[src/rtl/wb_resp_slave.sv]
// Write-only burst slave: accepts an AW burst descriptor, forwards each
// W beat straight to a simple memory port, and returns a single B response.
// Optional feature macro: WB_RESP_WLAST_CHECK_EN. When defined, a mismatch
// between s_wlast and the internal last-beat position turns the burst
// response into SLVERR. The writes themselves still go to memory.
module wb_resp_slave #(
  parameter int ADDR_W = 32,
  parameter int DATA_W = 32
) (
  input  logic                  clk,
  input  logic                  rst,
  input  logic                  s_awvalid,
  output logic                  s_awready,
  input  logic [ADDR_W-1:0]     s_awaddr,
  input  logic [7:0]            s_awlen,
  input  logic                  s_wvalid,
  output logic                  s_wready,
  input  logic [DATA_W-1:0]     s_wdata,
  input  logic [DATA_W/8-1:0]   s_wstrb,
  input  logic                  s_wlast,
  output logic                  s_bvalid,
  input  logic                  s_bready,
  output logic [1:0]            s_bresp,
  input  logic                  mem_ready,
  output logic                  mem_we,
  output logic [ADDR_W-1:0]     mem_addr,
  output logic [DATA_W-1:0]     mem_wdata,
  output logic [DATA_W/8-1:0]   mem_wstrb
);

  localparam logic [ADDR_W-1:0] STRIDE = ADDR_W'(DATA_W / 8);

  typedef enum logic [1:0] {
    IDLE = 2'd0,
    DATA = 2'd1,
    RESP = 2'd2
  } state_t;

  state_t              state_q, state_d;
  logic [ADDR_W-1:0]   addr_q;
  logic [7:0]          len_q;
  logic [7:0]          beat_q;
  logic                err_q;

  logic                aw_hs;
  logic                w_hs;
  logic                last_beat;

  // A W beat is taken only while in DATA and the memory can absorb it, so
  // s_wready is simply mem_ready there and the write is purely combinational.
  assign aw_hs     = (state_q == IDLE) && s_awvalid;
  assign w_hs      = (state_q == DATA) && s_wvalid && mem_ready;
  assign last_beat = (beat_q == len_q);

  assign mem_we    = w_hs;
  assign mem_addr  = addr_q;
  assign mem_wdata = s_wdata;
  assign mem_wstrb = s_wstrb;

`ifndef WB_RESP_WLAST_CHECK_EN
  // s_wlast has no function when the check is compiled out.
  logic unused_wlast;
  assign unused_wlast = s_wlast;
`endif

  // Next-state and handshake outputs for the IDLE -> DATA -> RESP sequence.
  always_comb begin
    state_d   = state_q;
    s_awready = 1'b0;
    s_wready  = 1'b0;
    s_bvalid  = 1'b0;
    s_bresp   = 2'b00;
    case (state_q)
      IDLE: begin
        s_awready = 1'b1;
        if (s_awvalid) state_d = DATA;
      end
      DATA: begin
        s_wready = mem_ready;
        // Burst length comes from AW alone; s_wlast never ends a burst.
        if (w_hs && last_beat) state_d = RESP;
      end
      RESP: begin
        s_bvalid = 1'b1;
        s_bresp  = {err_q, 1'b0};
        if (s_bready) state_d = IDLE;
      end
      default: state_d = IDLE;
    endcase
  end

  // State register plus burst bookkeeping (address, beat count, error flag).
  always_ff @(posedge clk) begin
    if (rst) begin
      state_q <= IDLE;
      addr_q  <= '0;
      len_q   <= '0;
      beat_q  <= '0;
      err_q   <= 1'b0;
    end else begin
      state_q <= state_d;
      if (aw_hs) begin
        addr_q <= s_awaddr;
        len_q  <= s_awlen;
        beat_q <= '0;
        err_q  <= 1'b0;
      end
      if (w_hs) begin
        // Address wraps modulo 2^ADDR_W. beat_q may roll over after the
        // 256th beat, but the last-beat compare has already fired by then.
        addr_q <= addr_q + STRIDE;
        beat_q <= beat_q + 8'd1;
`ifdef WB_RESP_WLAST_CHECK_EN
        if (s_wlast != last_beat) err_q <= 1'b1;
`endif
      end
    end
  end

endmodule

[config.mk]
export PLATFORM = asap7
export DESIGN_NAME = wb_resp_slave
export DESIGN_NICKNAME = d
export VERILOG_FILES = /design/src/rtl/wb_resp_slave.sv
export SDC_FILE = /design/constraint.sdc
export NUM_CORES = 1
export LEC_CHECK = 0
export ABC_AREA = 1
export BUFFER_PORTS_ARGS = -buffer_cell BUFx2_ASAP7_75t_R
export CAP_MARGIN = 15
export CORE_UTILIZATION = 39
export CORNER = TC
export DETAILED_ROUTE_END_ITERATION = 10
export PLACE_DENSITY = 0.66
export SETUP_SLACK_MARGIN = 10.0
export SYNTH_ARGS = -nofsm -noshare
export SYNTH_HDL_FRONTEND = slang
export SYNTH_SLANG_ARGS = --single-unit
export TNS_END_PERCENT = 20
[constraint.sdc]
# times in ps, capacitances in fF
create_clock -name clk -period 440 [get_ports clk]
set_clock_uncertainty 20 [all_clocks]
set_input_delay 44 -clock clk [delete_from_list [all_inputs] [get_ports clk]]
set_output_delay 44 -clock clk [all_outputs]
set_load 10 [all_outputs]
### Yosys cells after proc, flatten, opt, wreduce, memory -nomap -nowiden

Index checks and enable logic that the tools add are counted.

| storage, ports and cells | value |
|---|---|
| bits in registers | 50 |
| input port bits | 83 |
| output and inout bits | 74 |
| word-level logic and storage cells | 30 |

| cells by class | value |
|---|---|
| $add $sub $neg | 2 |
| equal/unequal tests | 6 |
| mux-type cells | 11 |
| reductions and logical operators | 7 |

Operators by type and width:

| cell | number |
|---|---|
| 32-bit two-way mux | 2 |
| 32-bit by 3-bit adder with 32-bit output, second input constant | 1 |
| 8-bit two-way mux | 2 |
| 8-bit by 1-bit adder with 8-bit output, second input constant | 1 |
| 8-bit == test | 1 |
| 2-bit two-way mux | 3 |
| 2-bit case mux with 3 select lines | 1 |
| 1-bit logical AND | 4 |
| 2-bit inequality test, second input constant | 2 |
| 1-bit two-way mux | 3 |
| 3-bit AND reduction | 1 |
| 2-bit by 1-bit == test with 1-bit output, second input constant | 1 |
| 2-bit == test, second input constant | 1 |
| 2-bit zero test | 1 |
| 2-bit by 1-bit inequality test with 1-bit output, second input constant | 1 |
| 2-bit nonzero test | 1 |

### Depth between registers and ports, before layout

Gate-level depths: netlist of run 1.

| depth | value |
|---|---|
| depth in word-level cells | 6 |
| depth in mapped cells | 9 |
| depth with buffers taken out | 9 |

### Worst setup path before layout of run 1

OpenSTA, ideal clock, no wires.

| timing path | value |
|---|---|
| path type | flip-flop to flip-flop |
| start | register addr_q[8] (netlist: mem_addr[8]) |
| end | register addr_q[29] (netlist: mem_addr[29]) |
| setup time | 21.4 ps |
| arrival time | 253.4 ps |
| data required time | 398.6 ps |
| path slack | 145.2 ps |
| stages on the path, launching flop included | 9 |
| buffers on the path | 0 |
| period minus slack after synthesis | 294.8 ps |
| path through | DFFHQNx1 -> INVx1 -> NAND2x1 -> NOR2x1 -> NAND2x1 -> NOR2x1 -> OAI21x1 -> OAI21x1 -> AOI21x1 |

| between the ends | value |
|---|---|
| longest elaborated chain between the ends | 2 |

RTL lines:

| element | RTL line | text |
|---|---|---|
| start, declared | 40 | `logic [ADDR_W-1:0] addr_q;` |
| start signal, assigned | 103 | `addr_q <= s_awaddr;` |
| start signal, assigned | 111 | `addr_q <= addr_q + STRIDE;` |
| 32-bit by 3-bit adder with 32-bit output | 111 |  |
| 32-bit two-way mux | 108 | `if (w_hs) begin` |

No other way between the ends.
A chain may end at the register's enable or synchronous reset.

### Worst setup path in the final report of run 1

| timing path | value |
|---|---|
| start | register state_q[1] |
| end | output port mem_we |

| between the ends | value |
|---|---|
| longest elaborated chain between the ends | 3 |

RTL lines:

| element | RTL line | text |
|---|---|---|
| start, declared | 39 | `state_t state_q, state_d;` |
| start signal, assigned | 101 | `state_q <= state_d;` |
| 2-bit by 1-bit == test with 1-bit output | 52 | `assign w_hs = (state_q == DATA) && s_wvalid && mem_ready;` |
| 1-bit logical AND (2 in a row) | 52 |  |
| end, declared | 25 | `output logic mem_we,` |

No other way between the ends.

==> results.md, run 1 <==
* Post-cts resize count at 0
* Global-route wire length before repair at 1.79 mm
* Leakage Power at 47.9 nW
* Sw Pwr at 128 uW
* # nets final at 606
* Worst hold path depth at 4
* Synth Register Bits at 50
* CORE AREA at 131 um2
* DR vias/cell at 6.52
* ANT nets after route at 0
* Top post-synthesis cells by area: DFFHQNx1, NAND2x1, NOR2x1
* PortBufs at 81
* Worst slew pin tran at 152 ps
* Area share of the largest cell type after synthesis at 27.8%
* Max-Cap Viols at 0
* GP Congestion at 0.564
* DR iter-0 viols at 105
* Worst setup SP type: flop
* Hold_buf cts at 34
* Clock slew at reported path FFs at 33 ps
* Clock network power share at 22.5%
* CP Class: reg -> out
* Synthesis-to-finish area growth at 14.7%
* Root buf cell: BUFx4
* Layout fillers at 700
* Worst hold path class: in -> reg
* Sw Ratio at 38.0%
* Seq. cell area at 14.6 um2
* Final setup TNS at 0 ps
* H-tree levels at 2
* DRT Pass-1 Iters at 3
* Critical Path RT at 376 ps
* Placed standard-cell area at 56.4 um2
* Clk buf depth at 2
* Die width at 13.6 um
* Peak fanout along the critical path at 15
* Max VDD drop at 1.46 mV
* Sequential element share of the synthesized area at 27.8%
* Starting Density at 40.0%
* CTS tree: done
* CTS Buf Count at 5
* Pin count of the biggest net entering global routing at 34
* Die area at 185 um2
* Failing checks: hold timing
* Crit path DAT at 322 ps
* Warnings from Yosys at 1
* Final number of setup-violating endpoints at 0
* CP Buf/Inv Count at 2
* Crit-path cells: INVx1 -> NOR2x1 -> AND3x1 -> BUFx2
* Crit-path leading delay family: simple AND/OR/NAND/NOR gates
* PwrDens at 5610 nW/um2
* Grt total ovfl at 0
* Vias post-DR at 3,962
* Tot GR Track Use at 7.55%
* Critical path depth at 4
* Synthesized area per cell at 0.116 um2
* Crit-path slowest cell: AND3x1
* Cell-internal power at 209 uW
* Netlist cell types at 34
* R2r setup slk at 93 ps
* Worst-skew pair later-pin latency at 61 ps
* Share of post-route cells with drive strength above 1 at 35.1%
* Drt drc at 0
* Max-slew violation count at 0
* Util after Layout at 45.8%
* Sink Count at 50
* Die H at 13.6 um
* Crit path time final at 386 ps
* Vias in the first global route at 3,837
* Fmax at 2590 MHz
* Critical Path Sink Type: output pin
* Max_slew headroom at 52.5%
* Num ports at 157
* Multi-input logic area at 30.8 um2
* Diodes inserted at 0
* R2R depth at 7
* Period utilisation layout at 87.7%
* Sequential Power Share at 46.3%
* RSZ-0062 raised after global routing: no
* Postcts setup bufs at 0
* Synthesized area at 52.4 um2
* Mapped Cells at 452
* Avg WL per Cell at 1.84 um
* Fin. Hold Viols at 1
* Critical path's largest stage delay at 83 ps
* Comb power frac at 31.1%
* Status: complete, but fails checks
* Post-layout instance area at 60.1 um2
* Worst Hold Slack at -0.248 ps
* Dpl hpwl at 847 um
* FP Rows at 42
* Area leader, netlist: DFFHQNx1
* Routed WL at 1.12 mm
-- cells by family (layout without fill, tap and decap cells) --
family | Yosys count | in the layout | share of synthesized area [%]
buf+inv | 107 | 178 | 13.3
compound gates | 116 | 116 | 25.4
other cells | 1 | 2 | 0.0835
flops | 50 | 50 | 27.8
simple gates | 167 | 167 | 30.0
xor+xnor | 11 | 11 | 3.37
-- synth_stat cells (all sizes together) --
cell type,n
INV,48
DFFHQN,50
NOR3,1
NAND2,66
AO221,1
AND2,11
NOR2,52
AOI21,31
AND4,5
TIELO,1
AND3,12
XNOR2,8
AOI211,2
AOI22,12
AO22,3
NAND3,9
BUF,59
OR4,1
XOR2,3
OAI21,18
OA211,11
OR3,10
AO32,2
OA21,12
AO21,23
AOI221,1
-- registers in the layout (all words and copies together) (netlist names) --
| signal | flops |
|---|---|
| beat_q | 8 |
| len_q | 8 |
| mem_addr | 32 |
| state_q | 2 |
-- placed cells by master, fill, tap and decap left out --
cell type | netlist | layout
BUFx2 | 51 | 118
NAND2x1 | 62 | 62
NOR2x1 | 51 | 51
DFFHQNx1 | 50 | 50
INVx1 | 44 | 44
AOI21x1 | 31 | 31
AO21x1 | 23 | 23
OAI21x1 | 18 | 18
AND3x1 | 12 | 12
AOI22x1 | 12 | 12
OA21x2 | 12 | 12
AND2x2 | 11 | 11
OA211x2 | 11 | 11
OR3x1 | 10 | 10
NAND3x1 | 9 | 9
XNOR2x2 | 8 | 8
AND4x1 | 5 | 5
BUFx4 | 0 | 5
NAND2x2 | 4 | 4
BUFx3 | 4 | 4
XOR2x2 | 3 | 3
AO22x1 | 3 | 3
INVx2 | 2 | 2
INVx3 | 1 | 2
AOI211x1 | 2 | 2
AO32x1 | 2 | 2
TIELOx1 | 1 | 2
NOR2x2 | 1 | 1
INVx4 | 1 | 1
AO221x1 | 1 | 1
AOI221x1 | 1 | 1
NOR3x1 | 1 | 1
OR4x1 | 1 | 1
CKINVDCx5p33 | 0 | 1
INVx5 | 0 | 1
-- metrics by stage --
stage / power (mW) / hold slack (ps) / setup slack [ps] / std cells
6_report: 0.337 / -0.248 / 54.0 / 608
5_1_grt: 0.347 / 0.00463 / 42.6 / 608
2_1_floorplan: 0.269 / 31.5 / 145 / 453
3_5_place_dp: 0.262 / 45.7 / 95.9 / 563
3_3_place_gp: 0.261 / 45.6 / 101 / 563
4_1_cts: 0.338 / 0.522 / 57.6 / 605
-- per-layer routing --
metal / routed length [um] / vias to the layer above / share of wire, % / global-route usage (%)
M4: 118 / 100 / 11 / 3.21
M7: 0 / - / 0 / 0
M1: - / 1583 / - / -
M2: 432 / 2079 / 39 / 16.7
M3: 524 / 190 / 47 / 15.1
M5: 40 / 10 / 3.6 / 1.65
M6: 1 / 0 / 0.090 / 0.210
-- worst paths after layout --
path,from,end
worst max-delay path,state_q[1],mem_we
worst min-delay path,s_awaddr[12],mem_addr[12]
worst max register to register,state_q[1],mem_addr[18]
worst min register to register,mem_addr[6],mem_addr[6]
-- cell type report --
type                    instances  share of cell area (%)
well taps                      84                    4.08
tie cells                       2                   0.146
multi-input cells             294                    51.3
clock buffers                   5                   0.850
clock inverters                 3                   0.825
inverters                      48                    3.67
repair buffers                122                    14.9
flip-flops and latches         50                    24.3
-- power groups by stage --
stage	Combinational, mW	Clock [mW]	Sequential, mW
floorplan	0.108	0	0.160
global placement	0.0994	0	0.162
detailed placement	0.0999	0	0.162
CTS	0.105	0.0764	0.156
global route	0.110	0.0805	0.157
finish	0.105	0.0759	0.156
-- worst min-delay path, stage by stage --
cell and delay (ps):
BUFx2 15, BUFx2 18, AOI22x1 12, AOI21x1 10
Power figures use the tool's default switching activity.
==> run 2: changes to the inputs <==
--- a/config.mk
+++ b/config.mk
@@ -8,6 +8,7 @@
 export ABC_AREA = 1
 export BUFFER_PORTS_ARGS = -buffer_cell BUFx2_ASAP7_75t_R
 export CAP_MARGIN = 15
+export CORE_ASPECT_RATIO = 1.2
 export CORE_UTILIZATION = 39
 export CORNER = TC
 export DETAILED_ROUTE_END_ITERATION = 10
==> run 2 against run 1 <==
Net effect: the run now ends clean; critical path type unchanged; cell count shrank 0.66%; critical path depth stayed put; global-route usage about the same; register-to-register slack gained 2 ps; total power down 0.31%; sequential share of layout area is 0.31 points higher.
==> results.md, run 2 (synthesis gave the netlist of run 1 again) <==
* Crit-path cells: INVx1 -> NOR2x1 -> AND3x1 -> BUFx2 (unchanged)
* Worst-skew pair later-pin latency at 60 ps (was 61 ps)
* Critical path's largest stage delay at 74 ps (was 83 ps)
* DR iter-0 viols at 45 (was 105)
* Worst Min Path Start: s_awaddr[23] (was s_awaddr[12])
* DRT Pass-1 Iters at 2 (was 3)
* Sink Count at 50 (unchanged)
* Worst hold path depth at 4 (unchanged)
* Worst hold path class: in -> reg (unchanged)
* Worst setup SP type: flop (unchanged)
* Crit Reg-Reg Endpoint: mem_addr[4] (was mem_addr[18])
* Crit path time final at 360 ps (was 386 ps)
* Vias in the first global route at 3,923 (was 3,837)
* Global-route wire length before repair at 1.83 mm (was 1.79 mm)
* Dpl hpwl at 863 um (was 847 um)
* Grt total ovfl at 0 (unchanged)
* Peak fanout along the critical path at 12 (was 15)
* Crit path from: state_q[1] (unchanged)
* Max VDD drop at 1.76 mV (was 1.46 mV)
* Avg WL per Cell at 1.87 um (was 1.84 um)
* Largest register FFs at 32 (unchanged)
* R2R depth at 7 (unchanged)
* CP Buf/Inv Count at 2 (unchanged)
* Die width at 12.6 um (was 13.6 um)
* Layout fillers at 743 (was 700)
* Post-place setup slack at 97.8 ps (was 95.9 ps)
* Share of post-route cells with drive strength above 1 at 33.6% (was 35.1%)
* Fmax at 2780 MHz (was 2590 MHz)
* Max_slew headroom at 50.8% (was 52.5%)
* Vias post-DR at 3,916 (was 3,962)
* Root buf cell: BUFx4 (unchanged)
* Final setup TNS at 0 ps (unchanged)
* Final std cells w/o fill at 604 (was 608)
* Clk buf depth at 2 (unchanged)
* R2r setup slk at 95 ps (was 93 ps)
* Die H at 14.7 um (was 13.6 um)
* Leakage Power at 47.2 nW (was 47.9 nW)
* Crit path DAT at 296 ps (was 322 ps)
* Tot GR Track Use at 7.53% (was 7.55%)
* Final number of setup-violating endpoints at 0 (unchanged)
* RSZ-0062 raised after global routing: no (unchanged)
* GP Congestion at 0.553 (was 0.564)
* CTS Buf Count at 5 (unchanged)
* Fin. Hold Viols at 0 (was 1)
* Diodes inserted at 0 (unchanged)
* PwrDens at 5660 nW/um2 (was 5610 nW/um2)
* # nets final at 594 (was 606)
* Routed WL at 1.13 mm (was 1.12 mm)
* Cell total after placement at 570 (was 563)
* Die area at 185 um2 (about the same)
* Post-route worst setup slack at 79.8 ps (was 54.0 ps)
* H-tree levels at 2 (unchanged)
* Period utilisation layout at 81.9% (was 87.7%)
* Commonest non-fill, non-tap cell in the layout: BUFx2 (unchanged)
* CORE AREA at 131 um2 (about the same)
* Critical Path Sink Type: output pin (unchanged)
* Drt drc at 0 (unchanged)
* Num ports at 157 (unchanged)
* FP Rows at 46 (was 42)
* DR vias/cell at 6.48 (was 6.52)
* Clock slew at reported path FFs at 32 ps (was 33 ps)
* Max-slew violation count at 0 (unchanged)
* Synthesis-to-finish area growth at 13.2% (was 14.7%)
* Status: finished, final reports clean (was complete, but fails checks)
* Critical Path RT at 376 ps (about the same)
* Pin count of the biggest net entering global routing at 34 (unchanged)
* PortBufs at 81 (unchanged)
* Max-Cap Viols at 0 (unchanged)
* Most frequent cells in the layout: BUFx2, NAND2x1, NOR2x1 (unchanged)
* Worst slew pin tran at 157 ps (was 152 ps)
* Starting Density at 40.1% (was 40.0%)
* R2R Path Start: state_q[0] (was state_q[1])
* Crit-path slowest cell: DFFHQNx1 (was AND3x1)
* CTS tree: done (unchanged)
* Hold Crit Endpoint: mem_addr[23] (was mem_addr[12])
* ANT nets after route at 0 (unchanged)
* CP Class: reg -> out (unchanged)
* Crit-path leading delay family: simple AND/OR/NAND/NOR gates (unchanged)
-- run 2: worst max path at each step --
stage	end	slack (ps)	depth (start not counted)
after floorplan	mem_addr[29]	145	8
after global placement	beat_q[4]	101	7
after detailed placement	beat_q[4]	98	7
after CTS	mem_we	81	4
after global routing	mem_we	68	4
final	mem_we	80	4
-- run 2: per-layer routing --
layer  global-route usage (%)  wire [um]
M2                       15.7        418
M3                       16.2        574
M4                       2.06         80
M6                      0.477          5
M5                       2.10         48
M7                          0          0
-- run 2: final cells by class --
type,instances,area (um2),share of cell area [%]
clock inverter,1,0.102,0.172
tap,92,2.68,4.52
multi-input combinational,294,30.8,51.9
clock buffer,7,0.744,1.25
timing repair buffer,110,8.12,13.7
tie,2,0.0875,0.147
sequential,50,14.6,24.6
inverter,48,2.20,3.71
-- run 2: power breakdown --
| part | leakage, nW | switching [mW] | internal (mW) | total, mW |
|---|---|---|---|---|
| clock network | 0.998 | 0.0458 | 0.0305 | 0.0763 |
| registers | 11.2 | 0.0109 | 0.145 | 0.156 |
| logic | 35.0 | 0.0661 | 0.0373 | 0.103 |
| total | 47.2 | 0.123 | 0.213 | 0.336 |
-- run 2: through the flow --
step                power, mW  util (%)  area (um2)  hold slack, ps
floorplan               0.269         -        52.4            31.5
global placement        0.261      43.3        56.6            45.4
detailed placement      0.262      43.3        56.6            45.5
global route            0.346      45.4        59.3            1.20
finish                  0.336      45.4        59.3           0.761
CTS                     0.337      45.3        59.2           0.461
-- run 2: worst min-delay path, cell delays in order --
cell and delay [ps]:
BUFx2 15, AO21x1 22, OAI21x1 8, AOI21x1 8
-- run 2: repair_timing --
| action | CTS | global route |
|---|---|---|
| setup buffers | 0 | 0 |
| resized for setup | 0 | 0 |
| hold buffers | 25 | 1 |
| endpoints found under the hold margin | 25 | 1 |
